**src/rtl/interrupt_ack_sequencer.sv**
```systemverilog
// -----------------------------------------------------------------------------
// interrupt_ack_sequencer
//
// Sequencing controller for the 8259A interrupt-acknowledge and poll cycles.
// It watches the CPU's INTA# pulses and the RD# strobe and steps a registered
// control state machine. The strobes it produces feed the interrupt
// control-signal logic, the in-service register and the data-bus driver.
//
// Optional feature: define INTERRUPT_POLL_COMMAND_EN to include the POLL
// state, RD# edge detection and end_of_poll_command. When the macro is
// undefined, read_n and poll_command are ignored, POLL is unreachable and
// end_of_poll_command is tied low.
//
// Ports:
//   clock                        in   system clock, rising-edge active
//   reset_n                      in   asynchronous active-low reset
//   write_initial_command_word_1 in   ICW1 write strobe, aborts any sequence
//   interrupt_acknowledge_n      in   INTA#, synchronous to clock
//   read_n                       in   RD#, synchronous to clock
//   poll_command                 in   OCW3 poll request latched upstream
//   u8086_mode                   in   1 = two-pulse INTA, 0 = three-pulse INTA
//   control_state                out  registered current state
//   next_control_state           out  combinational next state
//   latch_in_service             out  pulse: latch winning IR into ISR
//   end_of_acknowledge_sequence  out  pulse: INTA sequence complete
//   end_of_poll_command          out  pulse: poll read complete
//   vector_output_enable         out  drive vector/poll byte onto data bus
// -----------------------------------------------------------------------------
module interrupt_ack_sequencer #(
  parameter int ACK_STATE_WIDTH = 3
) (
  input  logic                       clock,
  input  logic                       reset_n,
  input  logic                       write_initial_command_word_1,
  input  logic                       interrupt_acknowledge_n,
  input  logic                       read_n,
  input  logic                       poll_command,
  input  logic                       u8086_mode,
  output logic [ACK_STATE_WIDTH-1:0] control_state,
  output logic [ACK_STATE_WIDTH-1:0] next_control_state,
  output logic                       latch_in_service,
  output logic                       end_of_acknowledge_sequence,
  output logic                       end_of_poll_command,
  output logic                       vector_output_enable
);

  typedef enum logic [ACK_STATE_WIDTH-1:0] {
    CTL_READY = ACK_STATE_WIDTH'(3'b000),
    ACK1      = ACK_STATE_WIDTH'(3'b001),
    ACK2      = ACK_STATE_WIDTH'(3'b010),
    ACK3      = ACK_STATE_WIDTH'(3'b011),
    POLL      = ACK_STATE_WIDTH'(3'b100)
  } ctl_state_e;

  ctl_state_e state_q, state_d;
  logic       inta_prev_q, inta_prev_d;
  // Edges are only honoured once a clock edge has sampled the real input
  // after reset, so a line held low through reset does not look like a fall.
  logic       edge_arm_q, edge_arm_d;
  logic       inta_fall_s, inta_rise_s;

`ifdef INTERRUPT_POLL_COMMAND_EN
  logic       read_prev_q, read_prev_d;
  logic       read_fall_s, read_rise_s;
`else
  logic       unused_poll_inputs_s;
  assign unused_poll_inputs_s = read_n ^ poll_command;
`endif

  assign inta_fall_s = edge_arm_q & inta_prev_q & ~interrupt_acknowledge_n;
  assign inta_rise_s = edge_arm_q & ~inta_prev_q & interrupt_acknowledge_n;

`ifdef INTERRUPT_POLL_COMMAND_EN
  assign read_fall_s = edge_arm_q & read_prev_q & ~read_n;
  assign read_rise_s = edge_arm_q & ~read_prev_q & read_n;
`endif

  // State and edge-history registers.
  always_ff @(posedge clock or negedge reset_n) begin
    if (!reset_n) begin
      state_q     <= CTL_READY;
      inta_prev_q <= 1'b1;
      edge_arm_q  <= 1'b0;
`ifdef INTERRUPT_POLL_COMMAND_EN
      read_prev_q <= 1'b1;
`endif
    end else begin
      state_q     <= state_d;
      inta_prev_q <= inta_prev_d;
      edge_arm_q  <= edge_arm_d;
`ifdef INTERRUPT_POLL_COMMAND_EN
      read_prev_q <= read_prev_d;
`endif
    end
  end

  // Next-state logic; ICW1 overrides every transition.
  always_comb begin
    state_d     = state_q;
    inta_prev_d = interrupt_acknowledge_n;
    edge_arm_d  = 1'b1;
`ifdef INTERRUPT_POLL_COMMAND_EN
    read_prev_d = read_n;
`endif
    if (write_initial_command_word_1) begin
      state_d = CTL_READY;
    end else begin
      case (state_q)
        CTL_READY: begin
          // INTA wins over a simultaneous poll read.
          if (inta_fall_s) begin
            state_d = ACK1;
`ifdef INTERRUPT_POLL_COMMAND_EN
          end else if (read_fall_s && poll_command) begin
            state_d = POLL;
`endif
          end else begin
            state_d = CTL_READY;
          end
        end
        ACK1: begin
          if (inta_fall_s) begin
            state_d = ACK2;
          end else begin
            state_d = ACK1;
          end
        end
        ACK2: begin
          // Mode is sampled here, so a mid-sequence change only affects this exit.
          if (u8086_mode) begin
            if (inta_rise_s) begin
              state_d = CTL_READY;
            end else begin
              state_d = ACK2;
            end
          end else begin
            if (inta_fall_s) begin
              state_d = ACK3;
            end else begin
              state_d = ACK2;
            end
          end
        end
        ACK3: begin
          if (inta_rise_s) begin
            state_d = CTL_READY;
          end else begin
            state_d = ACK3;
          end
        end
`ifdef INTERRUPT_POLL_COMMAND_EN
        POLL: begin
          if (read_rise_s) begin
            state_d = CTL_READY;
          end else begin
            state_d = POLL;
          end
        end
`endif
        default: begin
          state_d = CTL_READY;
        end
      endcase
    end
  end

  // Strobes and bus enable decoded from current/next state.
  always_comb begin
    latch_in_service            = 1'b0;
    end_of_acknowledge_sequence = 1'b0;
    end_of_poll_command         = 1'b0;
    vector_output_enable        = 1'b0;

    if (state_q == CTL_READY) begin
`ifdef INTERRUPT_POLL_COMMAND_EN
      latch_in_service = (state_d == ACK1) || (state_d == POLL);
`else
      latch_in_service = (state_d == ACK1);
`endif
    end else begin
      latch_in_service = 1'b0;
    end

    if (((state_q == ACK2) || (state_q == ACK3)) && !write_initial_command_word_1) begin
      end_of_acknowledge_sequence = (state_d == CTL_READY);
    end else begin
      end_of_acknowledge_sequence = 1'b0;
    end

`ifdef INTERRUPT_POLL_COMMAND_EN
    if ((state_q == POLL) && !write_initial_command_word_1) begin
      end_of_poll_command = (state_d == CTL_READY);
    end else begin
      end_of_poll_command = 1'b0;
    end
`endif

    if ((state_q == ACK2) || (state_q == ACK3)) begin
      vector_output_enable = ~interrupt_acknowledge_n;
`ifdef INTERRUPT_POLL_COMMAND_EN
    end else if (state_q == POLL) begin
      vector_output_enable = ~read_n;
`endif
    end else begin
      vector_output_enable = 1'b0;
    end
  end

  assign control_state      = state_q;
  assign next_control_state = state_d;

endmodule
```
**config.mk**
```make
export PLATFORM = ihp-sg13g2
export DESIGN_NAME = interrupt_ack_sequencer
export DESIGN_NICKNAME = d
export VERILOG_FILES = /design/src/rtl/interrupt_ack_sequencer.sv
export SDC_FILE = /design/constraint.sdc
export NUM_CORES = 1
export LEC_CHECK = 0
export BUFFER_PORTS_ARGS = -buffer_cell sg13g2_buf_2
export CAP_MARGIN = 20
export CELL_PAD_IN_SITES_DETAIL_PLACEMENT = 0
export CELL_PAD_IN_SITES_GLOBAL_PLACEMENT = 1
export CORE_AREA = 20 20 83 86
export CTS_BUF_LIST = sg13g2_buf_2
export DETAILED_ROUTE_END_ITERATION = 8
export DIE_AREA = 0 0 103 106
export PLACE_DENSITY_LB_ADDON = 0.1
export SLEW_MARGIN = 10
export SYNTH_ARGS = -nofsm -noshare
export SYNTH_HDL_FRONTEND = slang
export SYNTH_SLANG_ARGS = --single-unit
```
**constraint.sdc**
```tcl
create_clock -name clock -period 0.8 [get_ports clock]
set_input_delay 0.16 -clock clock [delete_from_list [all_inputs] [get_ports clock]]
set_output_delay 0.16 -clock clock [all_outputs]
set_load 0.05 [all_outputs]
```
Word level (Yosys, flattened, before mapping)
Cells that the tools add are included.
Widths: inputs -> output; s select.
{"block": "word_totals", "output_inout_bits": 10, "inputBits": 7, "wordCells": 29, "latch_bits": 0, "ramBits": 0, "memories": 0, "mem_bits_ro": 0, "ff_bits": 5}
{"block": "op_classes", "div_mod_pow": 0, "n_addsub": 0, "shifts": 0, "n_reduce_logical": 5, "multipliers": 0, "magnitude_cmp": 0, "bitwise": 6, "n_eq_ne": 4, "mux": 11}
{"operator": "$pmux 3 s4", "count": 1}
{"operator": "$eq 3x1->1 const B", "count": 2}
{"operator": "$eq 3x2->1 const B", "count": 2}
{"operator": "$logic_not 3->1", "count": 2}
{"operator": "$mux 2", "count": 3}
{"operator": "$mux 3", "count": 2}
{"operator": "$mux 1", "count": 5}
{"operator": "$and 1x1->1", "count": 4}
{"operator": "$not 1->1", "count": 2}
{"operator": "$logic_and 1x1->1", "count": 1}
{"operator": "$logic_not 1->1", "count": 1}
{"operator": "$logic_or 1x1->1", "count": 1}

Longest topological paths before layout
Gate-level depths: netlist (run 1).
{"block": "logic_depth", "word_depth": 9, "ltp_mapped": 3}

Worst setup path before layout (run 1)
No wires, ideal clock.
{"block": "synth_timing", "kind": "reg-to-reg", "start": "register state_q[0], in the netlist control_state[0]", "end": "register state_q[1], in the netlist control_state[1]", "path_slack_ns": -0.602, "setup_time_ns": 0.301, "required_ns": 0.499, "stages_incl_launch_ff": 4, "n_path_buf": 0, "arrival_ns": 1.101, "cell_sequence": "dfrbpq_1 -> nor2b_1 -> a21oi_1 -> nor3_1"}
{"block": "synth_via", "elab_chain_cells": 3}
{"element": "start: declaration", "line_no": "55", "rtl": "ctl_state_e state_q, state_d;"}
{"element": "start signal: assignment", "line_no": "88", "rtl": "state_q <= state_d;"}
{"element": "$eq 3x2->1, or another cell as far along", "line_no": "108", "rtl": "case (state_q)"}
{"element": "$pmux 3 s4 *", "line_no": "108"}
{"element": "$mux 3 *", "line_no": "105", "rtl": "if (write_initial_command_word_1) begin"}
{"element": "via next_control_state[1]", "line_no": "40", "rtl": "output logic [ACK_STATE_WIDTH-1:0] next_control_state,"}
Mark *: on every way through the listed nets, which the timed path passes. The rest lies on a longest branch.

Final worst setup path (run 1)
{"block": "layout_timing", "start": "register edge_arm_q", "end": "output next_control_state[0]"}
{"block": "layout_via", "elab_chain_cells": 6}
{"element": "start: declaration", "line_no": "59", "rtl": "logic edge_arm_q, edge_arm_d;"}
{"element": "start signal: assignment", "line_no": "90", "rtl": "edge_arm_q <= edge_arm_d;"}
{"element": "$and 1x1->1 (2 in a row)", "line_no": "70", "rtl": "assign inta_fall_s = edge_arm_q & inta_prev_q & ~interrupt_acknowledge_n;"}
{"element": "$mux 1", "line_no": "111, 137"}
{"element": "$mux 3", "line_no": "130", "rtl": "if (u8086_mode) begin"}
{"element": "$pmux 3 s4 *", "line_no": "108"}
{"element": "$mux 3 *", "line_no": "105"}
{"element": "end: declaration", "line_no": "40"}
Every way passes the cells marked *; elsewhere a longest branch is shown, timed or not.

==> results.cfg, run 1 <==
[power]
leakage_uw = 0.190
powerDensity_nw_per_um2 = 618
peakVddDrop_v = 0.00567

[logic_synthesis]
ys_types = 18
syn-cell-area_um2 = 425
ys_warn_count = 1
synth_seq_cells = 4
yosys-top-cells-area = dfrbpq_1 46%, a21oi_2 6.8%, buf_1 5.1%
syn_inst = 28
synthTopCellsByCount = 4 x dfrbpq_1, 3 x buf_1
yosys.cell_count.top_type = dfrbpq_1
synth-seq-area-share_pct = 46.2
synth_ff_type = dfrbpq_1
avgSynthCellArea_um2 = 15.2
synth_top_area_share_pct = 46.2
synth_top_cell_by_area = dfrbpq_1

[setup_path]
cp.required_ns = 0.64
reg2reg_from = edge_arm_q
worstPathCellList = nor2b_2 -> a21oi_2 -> nor4_2 -> buf_8
crit_path_start = edge_arm_q
worstSetupPathType = reg -> out
endpoint = next_control_state[0]
cpMaxStageDelayCell = nor4_2
cp-end-kind = primary output
cp-start-kind = flop
path_max_fanout = 3
ff2ff_setup_slack_ns = 0
path_buf_inv = 1
r2r-end = control_state[1]
cp_data_arrival_time_ns = 0.86
slowest_delay_ns = 0.20
ff2ff_path_depth = 5
crit_cells = 4
cpLargestDelayFamily = simple AND/OR/NAND/NOR gates

[detailed_routing]
drtPass1Iterations = 3
post-route-drc-count = 0
vias_per_cell = 4.87
wl_mm = 1.27
drt_iter0_markers = 7
wl_per_cell_um = 24.4
vias = 253
ant_nets = 0

[sta]
relSlewSlack_pct = 92.7
setup_viol = 4
tightest_slew_ns = 0.183
finClkSkew_ns = 0.00207
fin_crit_ns = 1.02
maxSlewViolCount = 0
hold_slack_ns = 0.198
fin_ws_ns = -0.224
fanout_violations = 0
timing.fmax_ghz = 0.977
finalCritPeriodShare_pct = 128
hold_viol = 0
rsz0062_at_grt = yes

[cts]
clk_pin_slew_ns = 0.03
cts_root_buffer = buf_2
clk_latency_ns = 0.14
htreeDepth = 1
cts_buffer_depth = 2
cts.hold.buffers_added = 0
cts_buffers = 3
clkSinkCount = 4
cts_tree = built

[final_layout]
fin_util_pct = 20.9
layout-drive-gt1-share_pct = 57.7
layout.nets = 61
n_fill_cell = 280
area_delta_synth_final_pct = 85.5
antenna_cells = 0
multi_input_comb_area_um2 = 214
seq_area_um2 = 203

[global_routing]
grt-ovfl-total = 0
grt_max_degree = 7
grt_pass1_wl_mm = 1.86
track_usage_pct = 1.71
antenna_found_initial = 0
grt_pass1_vias = 304

[die]
rows = 16
core_um2 = 3770
nWellTaps = 0
io_pins = 17
start_util_pct = 11.3
die_area_um2 = 10900
die_h_um = 106
die_width_um = 103

[min_path]
hold_depth = 2
hold_path.class = in -> reg

[job]
maxCapViolCount = 0

[place]
hpwlAfterDp_um = 974
routabilityCongestion = 0.510
io_buffers = 11

[outcome]
violations = negative setup slack
outcome = finished with violations
routing by layer:
metal / global-route usage, % / routed length, µm / vias up
Metal1: - / - / 139
Metal2: 3.54 / 588 / 114
Metal3: 3.32 / 681 / 0
Metal4: 0 / 0 / 0
Metal5: 0 / 0 / -
per-stage QoR:
stage / setup TNS (ns) / worst slack [ns] / cell area, µm² / power (µW) / instances
floorplan: -1.11 / -0.319 / 468 / 326 / 30
global placement: -0.178 / -0.0870 / 608 / 350 / 46
detailed placement: -0.189 / -0.0857 / 608 / 350 / 46
CTS: -0.694 / -0.213 / 769 / 485 / 51
global route: -0.970 / -0.282 / 787 / 506 / 52
finish: -0.686 / -0.224 / 787 / 487 / 52
flip-flops by register name, summed over array words and instances (netlist names):
name,flops
inta_prev_q,1
control_state,2
edge_arm_q,1
power by group:
part	internal, µW	switching, µW
logic	30.7	50.0
registers	279	4.81
clock network	73.1	49.3
total	383	104
cells in the final DEF (no fill, tap or decap), drive strengths merged:
| master | n |
|---|---|
| a21oi | 3 |
| buf | 25 |
| dfrbpq | 4 |
| inv | 2 |
| nand2 | 1 |
| nand2b | 1 |
| nand3 | 1 |
| nor2 | 1 |
| nor2b | 3 |
| nor3 | 2 |
| nor4 | 3 |
| o21ai | 1 |
| or2 | 1 |
| tiehi | 1 |
| tielo | 3 |
what timing repair did:
action / CTS / global route
pin swaps: 5 / 4
setup buffers: 2 / 2
resized for setup: 16 / 2
endpoints found under the setup margin: 6 / 8
how the worst min path moves through the flow:
stage	startpoint	endpoint	slack, ns
after floorplan	interrupt_acknowledge_n	inta_prev_q	0.23
after global placement	write_initial_command_word_1	control_state[0]	0.32
after detailed placement	write_initial_command_word_1	control_state[0]	0.33
after CTS	write_initial_command_word_1	control_state[0]	0.19
after global routing	write_initial_command_word_1	control_state[0]	0.19
final	write_initial_command_word_1	control_state[0]	0.20
cells by family after synthesis:
| family | share of synthesized area (%) |
|---|---|
| other | 3.42 |
| flip-flops | 46.2 |
| AO/OA/AOI/OAI | 11.1 |
| AND/OR/NAND/NOR | 31.6 |
| buffers and inverters | 7.69 |
area by class of cell:
class / count / area share [%]
clock buffer: 3 / 3.46
tie: 4 / 3.69
timing repair buffer: 22 / 38.5
sequential: 4 / 25.8
inverter: 2 / 1.38
multi-input combinational: 17 / 27.2
Power figures use the tool's default switching activity.
==> inputs of run 2 (changes only) <==
- RECOVER_POWER: not set -> 50
==> results.cfg, run 2 (synthesis results as in run 1) <==
[cts]
cts_buffers = 3
clk_pin_slew_ns = 0.03
cts_tree = built
clk_latency_ns = 0.14
htreeDepth = 1
clkSinkCount = 4
cts_root_buffer = buf_2
cts_buffer_depth = 2

[die]
core_um2 = 3770
die_h_um = 106
nWellTaps = 0
io_pins = 17
start_util_pct = 11.3
die_width_um = 103
die_area_um2 = 10900
rows = 16

[final_layout]
layout.nets = 61
largest_reg_flops = 2
layout-drive-gt1-share_pct = 55.8
mostFrequentLayoutCells = 9 x buf_1, 7 x buf_8, 6 x buf_2, 4 x dfrbpq_2
antenna_cells = 0
stdcell_count = 52
final_common_cell = buf_1
fin_util_pct = 20.8
area_delta_synth_final_pct = 85.0

[sta]
timing.fmax_ghz = 0.977
relSlewSlack_pct = 92.7
hold_slack_ns = 0.198
setup_tns_ns = -0.685
hold_viol = 0
tightest_slew_ns = 0.183
fin_ws_ns = -0.223
fanout_violations = 0
fin_crit_ns = 1.02
finClkSkew_ns = 0.00191
setup_viol = 4
finalCritPeriodShare_pct = 128
rsz0062_at_grt = yes
maxSlewViolCount = 0

[outcome]
violations = negative setup slack
outcome = finished with violations

[detailed_routing]
wl_metal2_um = 589
route.metal3.wl_um = 678
vias = 255
post-route-drc-count = 0
wl_per_cell_um = 24.4
maxUsedRoutingLayer = Metal3
drt_iter0_markers = 7
ant_nets = 0
wl_mm = 1.27
vias_per_cell = 4.90
drtPass1Iterations = 3
wl_metal4_um = 0

[place]
io_buffers = 11
routabilityCongestion = 0.510
placed_cells = 46
hpwlAfterDp_um = 974

[global_routing]
grt_pass1_vias = 304
antenna_found_initial = 0
grt_max_degree = 7
track_usage_pct = 1.71
grt_pass1_wl_mm = 1.86
grt-ovfl-total = 0

[power]
peakVddDrop_v = 0.00566
powerDensity_nw_per_um2 = 619
leakage_uw = 0.191

[setup_path]
worstSetupPathType = reg -> out
cp-end-kind = primary output
cp.required_ns = 0.64
cp-start-kind = flop
cp_data_arrival_time_ns = 0.86
path_max_fanout = 3

[job]
maxCapViolCount = 0

[min_path]
hold_path.class = in -> reg
-- run 2: where the power goes --
part           internal [µW]  switching (µW)  total (µW)
combinational           30.2            50.0        80.2
sequential               279            4.81         284
clock                   73.0            49.1         122
-- run 2: area by class of cell --
| cell class | instances | area (µm²) |
|---|---|---|
| Clock buffer | 3 | 27.2 |
| Fill cell | 279 | 2990 |
| Inverter | 2 | 10.9 |
| Multi-Input combinational cell | 17 | 214 |
| Sequential cell | 4 | 203 |
| Tie cell | 4 | 29.0 |
| Timing Repair Buffer | 22 | 301 |
-- run 2: worst max-delay path: stages, from the launching register on --
cell	delay, ns
dfrbpq_2	0.19
nor2b_2	0.12
a21oi_2	0.07
nor4_2	0.20
buf_8	0.14
-- run 2: worst paths after layout --
check,start,endpoint,slack (ns),cells past startpoint
max,edge_arm_q,next_control_state[0],-0.22,4
min,write_initial_command_word_1,control_state[0],0.20,2
max reg2reg,edge_arm_q,control_state[1],0,5
min reg2reg,control_state[0],control_state[0],0.38,2
max in group asynchronous,reset_n,control_state[0],0.52,1
min in group asynchronous,reset_n,edge_arm_q,0.26,1
-- run 2: repair_timing --
item,CTS,global route
resized for setup,16,2
hold buffers,0,0
pin swaps,5,4
hold endpoints to repair,0,0
setup buffers,2,2
endpoints found under the setup margin,6,8
-- run 2: metal layers --
| layer | up-vias | GRT usage, % |
|---|---|---|
| Metal5 | - | 0 |
| Metal2 | 116 | 3.54 |
| Metal1 | 139 | - |
| Metal3 | 0 | 3.32 |
| Metal4 | 0 | 0 |
-- run 2: per-stage QoR --
step / total power [µW] / setup WS, ns / cell area (µm²)
2_1_floorplan: 326 / -0.319 / 468
3_5_place_dp: 350 / -0.0857 / 608
5_1_grt: 506 / -0.282 / 786
3_3_place_gp: 350 / -0.0870 / 608
6_report: 486 / -0.223 / 786
4_1_cts: 485 / -0.213 / 769
==> inputs of run 3 (changes only) <==
- SKIP_LAST_GASP: not set -> 1
- clock period: 0.8 -> 1.3 ns (I/O delays scaled with it)
==> results.cfg, run 3 (synthesis results as in run 1) <==
[outcome]
outcome = finished clean

[setup_path]
cp.required_ns = 1.04
path_max_fanout = 7
worstPathCellList = nand3_1 -> nor2_1 -> nor3_2 -> buf_2
cp_data_arrival_time_ns = 0.92
slowest_delay_ns = 0.26
cpMaxStageDelayCell = dfrbpq_1
cp-start-kind = flop
cp-end-kind = primary output
worstSetupPathType = reg -> out

[detailed_routing]
wl_mm = 1.12
route.metal3.wl_um = 473
wl_metal2_um = 648
wl_metal4_um = 0
ant_nets = 0
vias = 192
drtPass1Iterations = 2
post-route-drc-count = 0
drt_iter0_markers = 12
vias_per_cell = 4.68
wl_per_cell_um = 27.3

[power]
leakage_uw = 0.199
peakVddDrop_v = 0.00156
powerDensity_nw_per_um2 = 500

[global_routing]
grt_max_degree = 8
track_usage_pct = 1.58
grt_pass1_wl_mm = 1.65
antenna_found_initial = 0
grt_pass1_vias = 224
grt-ovfl-total = 0

[cts]
cts_root_buffer = buf_2
ctsResizeCount = 0
cts_buffers = 3
cts_tree = built
cts.hold.buffers_added = 0
postCtsSetupBuffers = 0
clkSinkCount = 4
clk_latency_ns = 0.13
cts_buffer_depth = 2
clk_pin_slew_ns = 0.03
htreeDepth = 1

[sta]
fanout_violations = 0
finClkSkew_ns = 0.00191
hold_viol = 0
relSlewSlack_pct = 92.5
timing.fmax_ghz = 0.849
setup_tns_ns = 0
fin_crit_ns = 1.18
finalCritPeriodShare_pct = 90.6
maxSlewViolCount = 0
setup_viol = 0
rsz0062_at_grt = no
tightest_slew_ns = 0.188

[die]
io_pins = 17
die_area_um2 = 10900
die_h_um = 106
rows = 16
die_width_um = 103
core_um2 = 3770
start_util_pct = 11.3
nWellTaps = 0

[final_layout]
layout-drive-gt1-share_pct = 46.3
n_fill_cell = 292
final_common_cell = buf_2
area_delta_synth_final_pct = 33.3
mostFrequentLayoutCells = 12 x buf_2, 4 x dfrbpq_1, 3 x tielo
antenna_cells = 0
largest_reg_flops = 2
layout.nets = 50
stdcell_count = 41

[place]
routabilityCongestion = 0.483
placed_cells = 38
io_buffers = 11
hpwlAfterDp_um = 967

[job]
maxCapViolCount = 0

[min_path]
hold_path.class = in -> reg
-- run 3: cell count changes in the layout (fill, tap and decap cells not counted), sizes merged --
cell	previous run	this run
buf	25	14
-- run 3: path summary, 6_finish.rpt --
path                                              startpoint                    end  slack [ns]  cells after the start
worst max-delay path                        control_state[1]  next_control_state[1]        0.12                      4
worst min-delay path            write_initial_command_word_1       control_state[1]        0.31                      2
worst max register to register              control_state[1]       control_state[1]        0.54                      3
worst min register to register                   inta_prev_q       control_state[0]        0.39                      3
max in group asynchronous                            reset_n       control_state[0]        0.92                      1
min in group asynchronous                            reset_n             edge_arm_q        0.36                      1
-- run 3: power by group --
part | internal, µW | total [µW] | switching, µW
logic | 9.94 | 36.5 | 26.6
clock network | 44.9 | 74.1 | 29.0
registers | 169 | 173 | 3.28
-- run 3: cell type report --
cell class	instances	area (µm²)	share of cell area, %
inverter	2	10.9	1.92
clock buffer	3	27.2	4.81
timing repair buffer	11	96.2	17.0
sequential	4	196	34.6
multi-input combinational	17	207	36.5
tie	4	29.0	5.13
-- run 3: per-layer routing --
metal / track usage [%] / vias up / share of wire, %
Metal3: 2.47 / 0 / 42
Metal5: 0 / - / 0
Metal1: - / 117 / -
Metal2: 4.09 / 75 / 58
Metal4: 0 / 0 / 0
-- run 3: metrics by stage --
stage                     instance area [µm²]  utilization, %  setup WS (ns)  total power (µW)  hold slack (ns)
after floorplan                           464               -         0.0810               200            0.327
after global placement                    543            14.4          0.218               212            0.400
after detailed placement                  543            14.4          0.217               211            0.386
after CTS                                 570            15.1         0.0896               286            0.310
after global routing                      566            15.0         0.0195               296            0.318
final                                     566            15.0          0.122               283            0.309
-- run 3: critical path, delay by kind of cell (launching register included) --
kind / cells / cell delay [ns]
buffers and inverters: 1 / 0.14
DFF: 1 / 0.26
and+or+nand+nor: 3 / 0.39
